**config.mk**
```make
export PLATFORM = ihp-sg13g2
export DESIGN_NAME = ks_data_path_p
export DESIGN_NICKNAME = d
export VERILOG_FILES = /design/src/rtl/ks_data_path_p.sv
export SDC_FILE = /design/constraint.sdc
export NUM_CORES = 1
export LEC_CHECK = 0
export ABC_AREA = 0
export BUFFER_PORTS_ARGS = -buffer_cell sg13g2_buf_2
export CAP_MARGIN = 10
export CORE_AREA = 17 17 204 207
export DETAILED_ROUTE_END_ITERATION = 12
export DIE_AREA = 0 0 221 224
export PLACE_DENSITY_LB_ADDON = 0.08
export SYNTH_ARGS = -nofsm -noshare
export SYNTH_HDL_FRONTEND = slang
export SYNTH_SLANG_ARGS = --single-unit
```
**constraint.sdc**
```tcl
create_clock -name clk -period 6.3 [get_ports clk]
set_input_delay 0.315 -clock clk [delete_from_list [all_inputs] [get_ports clk]]
set_output_delay 0.315 -clock clk [all_outputs]
set_load 0.01 [all_outputs]
```
**src/rtl/ks_data_path_p.sv**
```systemverilog
// K&S processor datapath: instruction register, program counter, register file,
// ALU, flags register and RAM address mux, driven by the external control unit.
package ks_data_path_p_pkg;
  typedef enum logic [4:0] {
    I_NOP, I_LOAD, I_STORE, I_MOVE, I_ADD, I_SUB, I_AND, I_OR, I_XOR,
    I_BRANCH, I_BZERO, I_BNEG, I_BOV, I_BNOV, I_BNNEG, I_BNZERO, I_HALT
  } instr_t;
endpackage

module ks_data_path_p
  import ks_data_path_p_pkg::*;
#(
  parameter int unsigned DATA_W   = 16,
  parameter int unsigned ADDR_W   = 5,
  parameter int unsigned NUM_REGS = 4
) (
  input  logic              clk,
  input  logic              rst,
  input  logic              branch,
  input  logic              pc_enable,
  input  logic              ir_enable,
  input  logic              addr_sel,
  input  logic              c_sel,
  input  logic [2:0]        operation,
  input  logic              write_reg_enable,
  input  logic              flags_reg_enable,
  output instr_t            decoded_instruction,
  output logic              illegal_instr,
  output logic              zero_op,
  output logic              neg_op,
  output logic              unsigned_overflow,
  output logic              signed_overflow,
  output logic [ADDR_W-1:0] ram_addr,
  output logic [DATA_W-1:0] data_out,
  input  logic [DATA_W-1:0] data_in
);

  localparam int unsigned RW = $clog2(NUM_REGS);

  logic [DATA_W-1:0] ir;
  logic [ADDR_W-1:0] pc;
  logic [DATA_W-1:0] regs [NUM_REGS];

  logic [7:0]        opcode;
  logic [ADDR_W-1:0] mem_field;
  logic [ADDR_W-1:0] mem_addr;
  logic [RW-1:0]     f0, f1, f2, fl;
  logic [RW-1:0]     a_addr, b_addr, c_addr;

  logic [DATA_W-1:0] bus_a, bus_b, bus_c;
  logic [DATA_W-1:0] alu_out;
  logic [DATA_W-1:0] b_in;
  logic [DATA_W:0]   sum;
  logic              alu_uo, alu_so;
  logic              unused_ir_bits;

  assign opcode    = ir[DATA_W-1 -: 8];
  assign mem_field = ir[ADDR_W-1:0];
  assign f0        = ir[RW-1:0];
  assign f1        = ir[2*RW-1:RW];
  assign f2        = ir[3*RW-1:2*RW];
  assign fl        = ir[ADDR_W+RW-1:ADDR_W];
  assign unused_ir_bits = ^ir;

  // Instruction decode; unused register addresses and mem_addr stay at zero
  always_comb begin
    decoded_instruction = I_NOP;
    illegal_instr       = 1'b0;
    a_addr              = '0;
    b_addr              = '0;
    c_addr              = '0;
    mem_addr            = '0;
    case (opcode)
      8'h00: decoded_instruction = I_NOP;
      8'h81: begin decoded_instruction = I_LOAD;  c_addr = fl; mem_addr = mem_field; end
      8'h82: begin decoded_instruction = I_STORE; a_addr = fl; mem_addr = mem_field; end
      8'h91: begin decoded_instruction = I_MOVE;  a_addr = f0; b_addr = f0; c_addr = f1; end
      8'hA1: begin decoded_instruction = I_ADD; a_addr = f0; b_addr = f1; c_addr = f2; end
      8'hA2: begin decoded_instruction = I_SUB; a_addr = f0; b_addr = f1; c_addr = f2; end
      8'hA3: begin decoded_instruction = I_AND; a_addr = f0; b_addr = f1; c_addr = f2; end
      8'hA4: begin decoded_instruction = I_OR;  a_addr = f0; b_addr = f1; c_addr = f2; end
      8'hA5: begin decoded_instruction = I_XOR; a_addr = f0; b_addr = f1; c_addr = f2; end
      8'h01: begin decoded_instruction = I_BRANCH; mem_addr = mem_field; end
      8'h02: begin decoded_instruction = I_BZERO;  mem_addr = mem_field; end
      8'h03: begin decoded_instruction = I_BNEG;   mem_addr = mem_field; end
      8'h05: begin decoded_instruction = I_BOV;    mem_addr = mem_field; end
      8'h06: begin decoded_instruction = I_BNOV;   mem_addr = mem_field; end
      8'h0A: begin decoded_instruction = I_BNNEG;  mem_addr = mem_field; end
      8'h0B: begin decoded_instruction = I_BNZERO; mem_addr = mem_field; end
      8'hFF: decoded_instruction = I_HALT;
      default: illegal_instr = 1'b1;
    endcase
  end

  always_ff @(posedge clk or posedge rst) begin
    if (rst)            ir <= '0;
    else if (ir_enable) ir <= data_in;
  end

  always_ff @(posedge clk or posedge rst) begin
    if (rst)            pc <= '0;
    else if (pc_enable) pc <= branch ? mem_addr : pc + ADDR_W'(1);
  end

  assign ram_addr = addr_sel ? mem_addr : pc;

  assign bus_a    = regs[a_addr];
  assign bus_b    = regs[b_addr];
  assign data_out = bus_a;
  assign bus_c    = c_sel ? alu_out : data_in;

  always_ff @(posedge clk or posedge rst) begin
    if (rst) begin
      for (int i = 0; i < int'(NUM_REGS); i++) regs[i] <= '0;
    end else if (write_reg_enable) begin
      regs[c_addr] <= bus_c;
    end
  end

  // ALU; SUB reuses the adder as A + ~B + 1, so a missing carry-out is a borrow
  always_comb begin
    alu_out = bus_a;
    alu_uo  = 1'b0;
    alu_so  = 1'b0;
    b_in    = bus_b;
    sum     = '0;
    case (operation)
      3'b000: alu_out = bus_a | bus_b;
      3'b001, 3'b010: begin
        if (operation == 3'b010) begin
          b_in = ~bus_b;
          sum  = {1'b0, bus_a} + {1'b0, b_in} + (DATA_W+1)'(1);
        end else begin
          sum  = {1'b0, bus_a} + {1'b0, b_in};
        end
        alu_out = sum[DATA_W-1:0];
        alu_uo  = (operation == 3'b010) ? ~sum[DATA_W] : sum[DATA_W];
        // carry into the MSB recovered from the MSB sum bit and its operands
        alu_so  = (sum[DATA_W-1] ^ bus_a[DATA_W-1] ^ b_in[DATA_W-1]) ^ sum[DATA_W];
      end
      3'b011:  alu_out = bus_a & bus_b;
      3'b100:  alu_out = bus_a ^ bus_b;
      default: alu_out = bus_a;
    endcase
  end

  always_ff @(posedge clk or posedge rst) begin
    if (rst) begin
      zero_op           <= 1'b0;
      neg_op            <= 1'b0;
      unsigned_overflow <= 1'b0;
      signed_overflow   <= 1'b0;
    end else if (flags_reg_enable) begin
      zero_op           <= (alu_out == '0);
      neg_op            <= alu_out[DATA_W-1];
      unsigned_overflow <= alu_uo;
      signed_overflow   <= alu_so;
    end
  end

endmodule

```
==> results.rst, run 1 <==
.. list-table::
   :header-rows: 1

   * - Metric
     - Value
   * - Routed wire length per instance
     - 32.37 um
   * - Final antenna diode count
     - 0
   * - Total length of routed wires
     - 38,810 um
   * - Class of the tightest hold or removal check
     - in2reg
   * - Power density cells
     - 152.7 nW/um2
   * - Depth of the worst hold-timing path
     - 2
   * - Highest ir drop seen on vdd
     - 5985 uV
   * - Die width
     - 221 um
   * - Worst hold-check slack
     - 0.1652 ns
   * - Critical path launch point type
     - flip-flop
   * - TritonCTS clock tree
     - built
   * - Wire length on Metal3
     - 17,240 um
   * - Global route total overflow
     - 0
   * - Initial antenna violation count
     - 0
   * - Hold Vio Cnt, Final
     - 0
   * - Post-CTS Setup Inserts
     - 0
   * - Number of tap instances
     - 0
   * - FF-to-FF setup slack
     - 1.98 ns
   * - Worst-path clk slew
     - 0.03 ns
   * - Initial Utilization
     - 44.58%
   * - Data arrival, critical path
     - 4.51 ns
   * - Die outline area
     - 49,500 um2
   * - Synth Register Bits
     - 88
   * - Final instance count without filler cells
     - 1,199
   * - Final-layout setup total negative slack
     - 0 ns
   * - Ports placed on the boundary
     - 59
   * - First-pass GRT wire length
     - 58,860 um
   * - Fraction of layout cells with a size suffix above 1
     - 7.590%
   * - Max-slew violation total from the final report
     - 0
   * - Warnings from Yosys
     - 1
   * - Maximum fanout encountered on the critical timing path
     - 8
   * - Most common flop cell mapped by yosys
     - dfrbpq_1
   * - Floorplan die height
     - 224 um
   * - Post-synthesis instance area
     - 15,420 um2
   * - Number of vias in the routed layout
     - 8,693
   * - Syn avg cell area
     - 13.63 um2
   * - Via-per-instance ratio
     - 7.250
   * - Number of global-route vias before repair
     - 8,524
   * - Net count, final
     - 1,221
   * - Placer's final routability congestion estimate
     - 0.4990
   * - Share of the clock period used by the worst path after layout
     - 68.56%
   * - Setup violations, final
     - 0
   * - Pin count of the biggest net entering global routing
     - 17
   * - Placeable core area
     - 34,580 um2
   * - Number of buffer cells added on primary ports
     - 58
   * - Number of design rule violations left after detail routing
     - 0
   * - Number of cells produced by synthesis
     - 1,131
   * - Slew Limit Headroom
     - 76.70%
   * - Library cell with the largest summed area after synthesis
     - dfrbpq_1
   * - Static leakage
     - 1.214 uW
   * - Number of CTS-inserted buffers
     - 17
   * - Area fraction of the dominant cell type after synthesis
     - 27.97%
   * - Post-CTS sizing
     - 0
   * - Cts hold-fix bufs
     - 0
   * - Highest clock rate
     - 0.2315 GHz
   * - Clock sink total
     - 88
   * - Required time of the worst setup path
     - 6.49 ns
   * - Violations in the final reports
     - fanout limit
   * - Number of max-fanout violations in the final report
     - 1
   * - Detailed Routing Iterations Pass 1
     - 5
   * - Total nets after synthesis
     - 1,159
   * - Inst Count DP
     - 1,174
   * - Transition time at the pin with the least slew margin
     - 0.5842 ns
   * - Sequential area share after synthesis
     - 27.97%
   * - Post-route ant nets
     - 0
   * - Number of fill cells in the layout
     - 2,141
   * - Outcome
     - complete, but fails checks
   * - Clock Skews
     - 0.008388 ns
   * - Crit path kind
     - reg2reg
   * - Routed length on Metal4
     - 2224 um
   * - Iter 0 DRT Violations
     - 734
   * - Least setup slack across all paths after layout
     - 1.980 ns
   * - Number of core rows
     - 49
   * - Detailed Place HPWL
     - 31,120 um
   * - RSZ-0062 raised after global routing
     - false
   * - Cell depth of the worst flop-to-flop path
     - 18
   * - Area Overhead vs Synth
     - 5.885%
   * - Maximum clock path buffer count
     - 2
   * - Global router's overall resource usage
     - 10.23%
   * - Max-cap violations
     - 0
   * - Final worst path period need
     - 4.320 ns
   * - Buffer cell driving the clock tree root
     - buf_8
   * - Clock insertion delay at the later pin of the skew report
     - 0.30 ns
   * - Metal2 layer wirelength in the final routing
     - 19,300 um
   * - Area contributors post-synth
     - dfrbpq_1 (28%), mux4_1 (8.4%), mux2_1 (6.7%)
   * - Number of H-tree branching levels
     - 4
   * - Place WS
     - 2.040 ns
   * - Netlist cell types
     - 39
   * - Nature of the critical path endpoint
     - flip-flop
## synthesized netlist by cell type, types with 7 or more instances
master / count
a221oi_1: 40
and3_1: 9
nor3_1: 29
buf_1: 78
or2_1: 14
nand2_1: 117
and2_1: 16
mux4_1: 34
nor2_1: 100
nand4_1: 13
a22oi_1: 42
a21oi_1: 96
mux2_1: 57
inv_1: 81
o21ai_1: 105
a21o_1: 35
buf_2: 11
nand3_1: 46
nand2b_1: 26
buf_4: 15
nor4_1: 16
xnor2_1: 7
nor2b_1: 14
dfrbpq_1: 88
## per-stage QoR
step                      util, %  cell area, um2  power [uW]
after floorplan                 -           15420        1675
after global placement      44.91           15530        1926
after detailed placement    44.91           15530        1919
after CTS                   47.20           16320        2492
after global routing        47.20           16320        2634
final                       47.20           16320        2492
## layout by cell type (no fill, tap or decap), types with 6 or more instances in the layout
cell,count
buf_1,97
a221oi_1,40
nor2_1,100
buf_2,58
xnor2_1,7
nor3_1,29
a22oi_1,42
a21o_1,35
a21oi_1,96
buf_16,16
nand2_1,117
and2_1,16
and3_1,9
dfrbpq_1,88
or2_1,14
nand2b_1,26
o21ai_1,105
nand4_1,13
nand3_1,46
nor4_1,16
mux4_1,34
nor2b_1,14
inv_1,89
mux2_1,57
or3_1,6
## final timing paths
| path | startpoint | end |
|---|---|---|
| max | ir[15] | regs[15] |
| min | pc_enable | pc[4] |
| max reg2reg | ir[15] | regs[15] |
| min reg2reg | signed_overflow | signed_overflow |
| max in group asynchronous | rst | regs[61] |
| min in group asynchronous | rst | ir[3] |
## routing by layer
| layer | global-route usage [%] | part of all wire [%] |
|---|---|---|
| Metal5 | 0 | 0.11 |
| Metal4 | 0.5532 | 5.7 |
| Metal3 | 16.13 | 44 |
| Metal2 | 25.10 | 50 |
## power by group
part,switching (uW),internal (uW)
Clock,181,384
Combinational,614,381
Sequential,49.0,882
## layout make-up
class / count / area (um2) / area share, %
multi-input cells: 849 / 9538 / 58.43
flip-flops and latches: 88 / 4311 / 26.41
repair buffers: 155 / 1230 / 7.536
clock buffers: 17 / 749.3 / 4.590
inverters: 82 / 451.8 / 2.768
clock inverters: 8 / 43.55 / 0.2668
## state kept, by name, summed over array words and instances, names as in the netlist
register,cells
signed_overflow,1
unsigned_overflow,1
zero_op,1
ir,15
regs,64
pc,5
neg_op,1
## cells by family (layout without fill, tap and decap cells)
group                  count (synthesis)  count (layout)  share of synthesized area, %
AO/OA/AOI/OAI                        319             319                         21.53
XOR/XNOR                               8               8                        0.7533
buffers and inverters                194             262                         10.17
flip-flops                            88              88                         27.97
multiplexers                          92              92                         15.24
AND/OR/NAND/NOR                      430             430                         24.34
## worst max-delay path: stages, from the launching register on
cell	delay, ns
dfrbpq_1	0.21
nand2b_1	0.19
nor4_2	0.37
a22oi_1	0.34
nand2_2	0.17
buf_1	0.40
mux4_1	0.44
inv_1	0.14
nor2_1	0.08
nor4_2	0.19
nor2_1	0.09
a221oi_1	0.50
a221oi_1	0.32
nand3b_1	0.20
nand2_2	0.08
a221oi_1	0.09
and3_2	0.13
mux2_2	0.15
mux2_1	0.12
(Power assumes the default switching activity.)
==> run 2: changes to the inputs <==
clock period = 3.9 ns   (was 6.3 ns; I/O delays follow)
==> results.rst, run 2 (synthesized netlist as in run 1, its figures left out) <==
.. list-table::
   :header-rows: 1

   * - Metric
     - Value
   * - Outcome
     - complete, but fails checks
   * - Violations in the final reports
     - fanout limit
   * - Area after DPL
     - 15,690 um2 (+1.0%)
   * - Floorplan die height
     - 224 um (unchanged)
   * - Initial Utilization
     - 44.58% (unchanged)
   * - Clock insertion delay at the later pin of the skew report
     - 0.31 ns (about the same)
   * - Power share of the clock group
     - 22.5% (-0.2 points)
   * - Net count, final
     - 1,251 (+2.5%)
   * - Fraction of layout cells with a size suffix above 1
     - 8.706% (+1.1 points)
   * - Combinational share of power
     - 40.6% (+0.7 points)
   * - Slew Limit Headroom
     - 78.25% (+1.5 points)
   * - Number of fill cells in the layout
     - 2,138 (-0.14%)
   * - Critical path launch point type
     - flip-flop
   * - Total length of routed wires
     - 39,060 um (+0.63%)
   * - Number of global-route vias before repair
     - 8,545 (+0.25%)
   * - Global router's overall resource usage
     - 10.33% (+0.10 points)
   * - Multi-input gate area in the final layout
     - 9553 um2 (+0.15%)
   * - Crit path kind
     - reg2reg
   * - Initial antenna violation count
     - 0 (unchanged)
   * - Fraction of power consumed by sequential logic
     - 37.0% (-0.4 points)
   * - Die width
     - 221 um (unchanged)
   * - Final worst path period need
     - 3.631 ns (-0.6888 ns)
   * - Transition time at the pin with the least slew margin
     - 0.5454 ns (-0.03882 ns)
   * - Maximum clock path buffer count
     - 2 (unchanged)
   * - RSZ-0062 raised after global routing
     - false
   * - Max-cap violations
     - 0 (unchanged)
   * - Most used cells in the layout excluding fill and tap cells
     - nand2_1 (116), buf_1 (113), o21ai_1 (105)
   * - Int Power
     - 2690 uW (+63%)
   * - Maximum fanout encountered on the critical timing path
     - 8 (unchanged)
   * - Routed wire length per instance
     - 31.78 um (-1.8%)
   * - Placer's final routability congestion estimate
     - 0.4886 (-2.1%)
   * - Register containing the most flip-flops in the final layout
     - regs
   * - Via-per-instance ratio
     - 7.094 (-2.1%)
   * - Hold Vio Cnt, Final
     - 0 (unchanged)
   * - Worst-path clk slew
     - 0.03 ns (about the same)
   * - Number of max-fanout violations in the final report
     - 1 (unchanged)
   * - Post-route core utilization
     - 48.05% (+0.85 points)
   * - Placeable core area
     - 34,580 um2 (unchanged)
   * - Static leakage
     - 1.195 uW (-1.5%)
   * - Data arrival, critical path
     - 3.82 ns (-0.69 ns)
   * - Least setup slack across all paths after layout
     - 0.2692 ns (-1.711 ns)
   * - Final antenna diode count
     - 0 (unchanged)
   * - Detailed Place HPWL
     - 31,430 um (+1.0%)
   * - Number of H-tree branching levels
     - 4 (unchanged)
   * - Sequential standard cell area
     - 4311 um2 (unchanged)
   * - Final-layout setup total negative slack
     - 0 ns (unchanged)
   * - Clock sink total
     - 88 (unchanged)
   * - Switching power of the nets
     - 1382 uW (+64%)
   * - Highest clock rate
     - 0.2754 GHz (+19%)
   * - Highest metal used
     - Metal5
   * - Cts hold-fix bufs
     - 0 (unchanged)
   * - Number of CTS-inserted buffers
     - 17 (unchanged)
   * - Post-route cell area
     - 16,620 um2 (+1.8%)
   * - Area Overhead vs Synth
     - 7.791%
   * - Clock Skews
     - 0.01270 ns (+0.004310 ns)
   * - Number of buffer cells added on primary ports
     - 58 (unchanged)
   * - Detailed Routing Iterations Pass 1
     - 5 (unchanged)
   * - Number of tap instances
     - 0 (unchanged)
   * - Nature of the critical path endpoint
     - flip-flop
   * - TritonCTS clock tree
     - built
   * - Sw Share
     - 33.93% (+0.086 points)
   * - Wire length on Metal3
     - 17,530 um (+1.6%)
   * - Place WS
     - 0.1547 ns (-1.885 ns)
   * - Global route total overflow
     - 0 (unchanged)
   * - Setup violations, final
     - 0 (unchanged)
   * - Metal2 layer wirelength in the final routing
     - 19,880 um (+3.0%)
   * - Registers with the highest flip-flop counts
     - regs x64, ir x15, pc x5
   * - Required time of the worst setup path
     - 4.09 ns (-2.40 ns)
   * - Number of core rows
     - 49 (unchanged)
   * - Max-slew violation total from the final report
     - 0 (unchanged)
   * - Class of the tightest hold or removal check
     - in2reg
   * - First-pass GRT wire length
     - 59,520 um (+1.1%)
   * - Iter 0 DRT Violations
     - 571 (-22%)
   * - Worst hold-check slack
     - 0.04730 ns (-0.1178 ns)
   * - Number of vias in the routed layout
     - 8,719 (+0.30%)
   * - Number of design rule violations left after detail routing
     - 0 (unchanged)
   * - Number of flip-flops in the largest register
     - 64 (unchanged)
   * - Pin count of the biggest net entering global routing
     - 17 (unchanged)
   * - Buffer cell driving the clock tree root
     - buf_8
   * - Highest ir drop seen on vdd
     - 3223 uV (-46%)
   * - Die outline area
     - 49,500 um2 (unchanged)
   * - Share of the clock period used by the worst path after layout
     - 93.10% (+25 points)
   * - Ports placed on the boundary
     - 59 (unchanged)
   * - Commonest non-fill, non-tap cell in the layout
     - nand2_1
   * - Post-route ant nets
     - 0 (unchanged)
   * - Power density cells
     - 245.1 nW/um2 (+61%)
   * - Routed length on Metal4
     - 1612 um (-28%)
==> run 2: power by group through the flow <==
stage	combinational, uW	sequential, uW	clock, uW
2_1_floorplan	1220	1490	0
3_3_place_gp	1620	1520	0
3_5_place_dp	1610	1520	0
4_1_cts	1610	1510	930
5_1_grt	1820	1520	971
6_report	1650	1510	915
==> run 2: metal layers <==
metal | up-vias | track usage (%)
Metal2 | 4110 | 25.13
Metal3 | 286 | 16.78
Metal5 | - | 0
Metal4 | 9 | 0.1642
Metal1 | 4314 | -
==> run 2: worst paths after layout <==
check | startpoint | to | slack, ns | depth (start not counted)
max in group asynchronous | rst | regs[13] | 2.84 | 5
max reg2reg | ir[11] | regs[47] | 0.27 | 18
min reg2reg | unsigned_overflow | unsigned_overflow | 0.29 | 2
max | ir[11] | regs[47] | 0.27 | 18
min | pc_enable | pc[4] | 0.05 | 2
min in group asynchronous | rst | pc[2] | 0.19 | 2
==> run 2: per-stage QoR <==
stage	power, uW	std cells
global route	4311	1229
global placement	3132	1193
CTS	4048	1218
detailed placement	3122	1193
finish	4073	1229
floorplan	2706	1131
==> run 2: area by class of cell <==
type                            instances  area share (%)
Multi-Input combinational cell        849           57.48
Timing Repair Buffer                  185           9.084
Sequential cell                        88           25.94
Clock buffer                           17           4.509
Clock inverter                          8          0.2620
Inverter                               82           2.719
==> run 2: repair_timing <==
action / in CTS / in global routing
resized for setup: 0 / 2
setup buffers: 0 / 11
endpoints found under the setup margin: 0 / 38
==> run 2: critical path: stages (launching register included) <==
cell	delay, ns
dfrbpq_1	0.24
or2_1	0.17
nor4_2	0.32
a22oi_1	0.24
nand2_2	0.17
buf_2	0.23
mux4_1	0.36
buf_1	0.15
nand2b_1	0.19
nand4_1	0.07
nor3_1	0.07
nor4_2	0.26
nor4_1	0.11
or4_1	0.25
mux2_1	0.14
a221oi_1	0.09
and3_2	0.21
mux2_2	0.15
mux2_1	0.10
==> run 3: changes to the inputs <==
PLACE_DENSITY_LB_ADDON = default   (was 0.08)
==> results.rst, run 3 (synthesized netlist as in run 1, its figures left out) <==
.. list-table::
   :header-rows: 1

   * - Metric
     - Value
   * - Class of the tightest hold or removal check
     - in2reg
   * - TritonCTS clock tree
     - built
   * - Area after DPL
     - 15,750 um2 (+0.39%)
   * - Placer's final routability congestion estimate
     - 0.4664 (-4.5%)
   * - Most used cells in the layout excluding fill and tap cells
     - buf_1 (126), nand2_1 (117), o21ai_1 (105)
   * - Share of the clock period used by the worst path after layout
     - 94.69% (+1.6 points)
   * - Placeable core area
     - 34,580 um2 (unchanged)
   * - Die outline area
     - 49,500 um2 (unchanged)
   * - Pin count of the biggest net entering global routing
     - 17 (unchanged)
   * - Hold Vio Cnt, Final
     - 0 (unchanged)
   * - Combinational share of power
     - 40.3% (-0.3 points)
   * - Post-route ant nets
     - 0 (unchanged)
   * - Registers with the highest flip-flop counts
     - regs x64, ir x15, pc x5
   * - Maximum clock path buffer count
     - 2 (unchanged)
   * - Clock insertion delay at the later pin of the skew report
     - 0.31 ns (about the same)
   * - Die width
     - 221 um (unchanged)
   * - Number of global-route vias before repair
     - 8,609 (+0.75%)
   * - Number of flip-flops in the largest register
     - 64 (unchanged)
   * - Place WS
     - 0.2491 ns (+0.09437 ns)
   * - Global route total overflow
     - 0 (unchanged)
   * - Outcome
     - complete, but fails checks
   * - Worst-path clk slew
     - 0.03 ns (about the same)
   * - Total length of routed wires
     - 38,850 um (-0.54%)
   * - Max-cap violations
     - 0 (unchanged)
   * - Least setup slack across all paths after layout
     - 0.2071 ns (-0.06216 ns)
   * - Static leakage
     - 1.197 uW (+0.14%)
   * - Highest ir drop seen on vdd
     - 2651 uV (-18%)
   * - Ports placed on the boundary
     - 59 (unchanged)
   * - Register containing the most flip-flops in the final layout
     - regs
   * - Initial antenna violation count
     - 0 (unchanged)
   * - Setup violations, final
     - 0 (unchanged)
   * - Clock Skews
     - 0.01436 ns (+0.001659 ns)
   * - Power density cells
     - 243.4 nW/um2 (-0.69%)
   * - Critical path launch point type
     - flip-flop
   * - Number of core rows
     - 49 (unchanged)
   * - Fraction of power consumed by sequential logic
     - 37.0% (about the same)
   * - Max-slew violation total from the final report
     - 0 (unchanged)
   * - Floorplan die height
     - 224 um (unchanged)
   * - Via-per-instance ratio
     - 7.174 (+1.1%)
   * - Number of H-tree branching levels
     - 4 (unchanged)
   * - Global router's overall resource usage
     - 10.21% (-0.12 points)
   * - Maximum fanout encountered on the critical timing path
     - 8 (unchanged)
   * - Area Overhead vs Synth
     - 8.415%
   * - Number of CTS-inserted buffers
     - 17 (unchanged)
   * - Routed wire length per instance
     - 31.23 um (-1.7%)
   * - Clock sink total
     - 88 (unchanged)
   * - Fraction of layout cells with a size suffix above 1
     - 8.682% (-0.025 points)
   * - Data arrival, critical path
     - 3.85 ns (+0.03 ns)
   * - Final antenna diode count
     - 0 (unchanged)
   * - Switching power of the nets
     - 1368 uW (-1.0%)
   * - Power share of the clock group
     - 22.6% (about the same)
   * - Slew Limit Headroom
     - 77.99% (-0.26 points)
   * - Number of design rule violations left after detail routing
     - 0 (unchanged)
   * - Number of max-fanout violations in the final report
     - 1 (unchanged)
   * - Net count, final
     - 1,266 (+1.2%)
   * - Buffer cell driving the clock tree root
     - buf_8
   * - Violations in the final reports
     - fanout limit
   * - Sw Share
     - 33.61% (-0.32 points)
   * - Final-layout setup total negative slack
     - 0 ns (unchanged)
   * - Crit path kind
     - reg2reg
   * - Detailed Place HPWL
     - 30,940 um (-1.6%)
   * - Iter 0 DRT Violations
     - 698 (+22%)
   * - Number of vias in the routed layout
     - 8,925 (+2.4%)
   * - First-pass GRT wire length
     - 59,210 um (-0.51%)
   * - Commonest non-fill, non-tap cell in the layout
     - buf_1
   * - Highest clock rate
     - 0.2708 GHz (-1.7%)
   * - Nature of the critical path endpoint
     - flip-flop
   * - Int Power
     - 2700 uW (+0.37%)
   * - Initial Utilization
     - 44.58% (unchanged)
   * - Detailed Routing Iterations Pass 1
     - 5 (unchanged)
   * - Post-route cell area
     - 16,710 um2 (+0.58%)
   * - Required time of the worst setup path
     - 4.06 ns (-0.03 ns)
   * - Number of buffer cells added on primary ports
     - 58 (unchanged)
   * - Final worst path period need
     - 3.693 ns (+0.06216 ns)
   * - Number of tap instances
     - 0 (unchanged)
   * - Transition time at the pin with the least slew margin
     - 0.5519 ns (+0.006516 ns)
==> run 3: final timing paths <==
check / startpoint / endpoint / slack [ns] / depth (start not counted)
setup reg to reg: ir[14] / regs[56] / 0.21 / 20
max in group asynchronous: rst / pc[4] / 2.55 / 6
hold reg to reg: signed_overflow / signed_overflow / 0.29 / 2
min in group asynchronous: rst / regs[57] / 0.25 / 2
hold / removal: pc_enable / pc[2] / 0.05 / 2
setup / recovery: ir[14] / regs[56] / 0.21 / 20
==> run 3: repair_timing <==
item                       4_1_cts  5_1_grt
gates resized for setup          0        1
setup buffers                    0       18
setup endpoints to repair        0       32
hold buffers                     0        0
hold endpoints to repair         0        0
==> run 3: stage by stage <==
step | cells | power [uW] | utilization [%] | hold WS (ns)
2_1_floorplan | 1131 | 2706 | - | 0.2783
3_3_place_gp | 1201 | 3080 | 45.54 | 0.2837
3_5_place_dp | 1201 | 3086 | 45.54 | 0.2836
4_1_cts | 1226 | 4021 | 47.83 | 0.02093
5_1_grt | 1244 | 4291 | 48.33 | 0.01742
6_report | 1244 | 4069 | 48.33 | 0.05070
==> run 3: critical path, stage by stage (launching register included) <==
cell and delay [ns]:
dfrbpq_1 0.20, nand2b_1 0.22, nor4_1 0.22, buf_1 0.18
buf_1 0.18, buf_1 0.20, a21oi_1 0.11, a221oi_1 0.20
a22oi_1 0.18, or4_1 0.23, nand3_1 0.12, buf_1 0.14
o21ai_1 0.07, a21o_1 0.17, o21ai_1 0.13, and3_1 0.19
mux2_1 0.18, a221oi_1 0.27, mux2_2 0.24, nand2_1 0.07
o21ai_1 0.05
==> run 3: area by class of cell <==
class	count	area (um2)
Fill cell	2090	17870
Clock buffer	17	749.3
Clock inverter	8	43.55
Sequential cell	88	4311
Timing Repair Buffer	200	1618
Inverter	82	451.8
Multi-Input combinational cell	849	9540
==> run 3: per-layer routing <==
layer | global-route usage, % | wire length, um | vias up
Metal2 | 25.22 | 19490 | 4223
Metal5 | 0 | 47 | -
Metal1 | - | - | 4351
Metal4 | 0.1556 | 2068 | 4
Metal3 | 16.27 | 17240 | 347
==> run 3: power by group through the flow <==
stage / registers (uW) / logic (uW) / clock network, uW
after CTS: 1510 / 1580 / 932
after global placement: 1510 / 1570 / 0
after global routing: 1520 / 1800 / 964
after floorplan: 1490 / 1220 / 0
final: 1510 / 1640 / 920
after detailed placement: 1520 / 1570 / 0
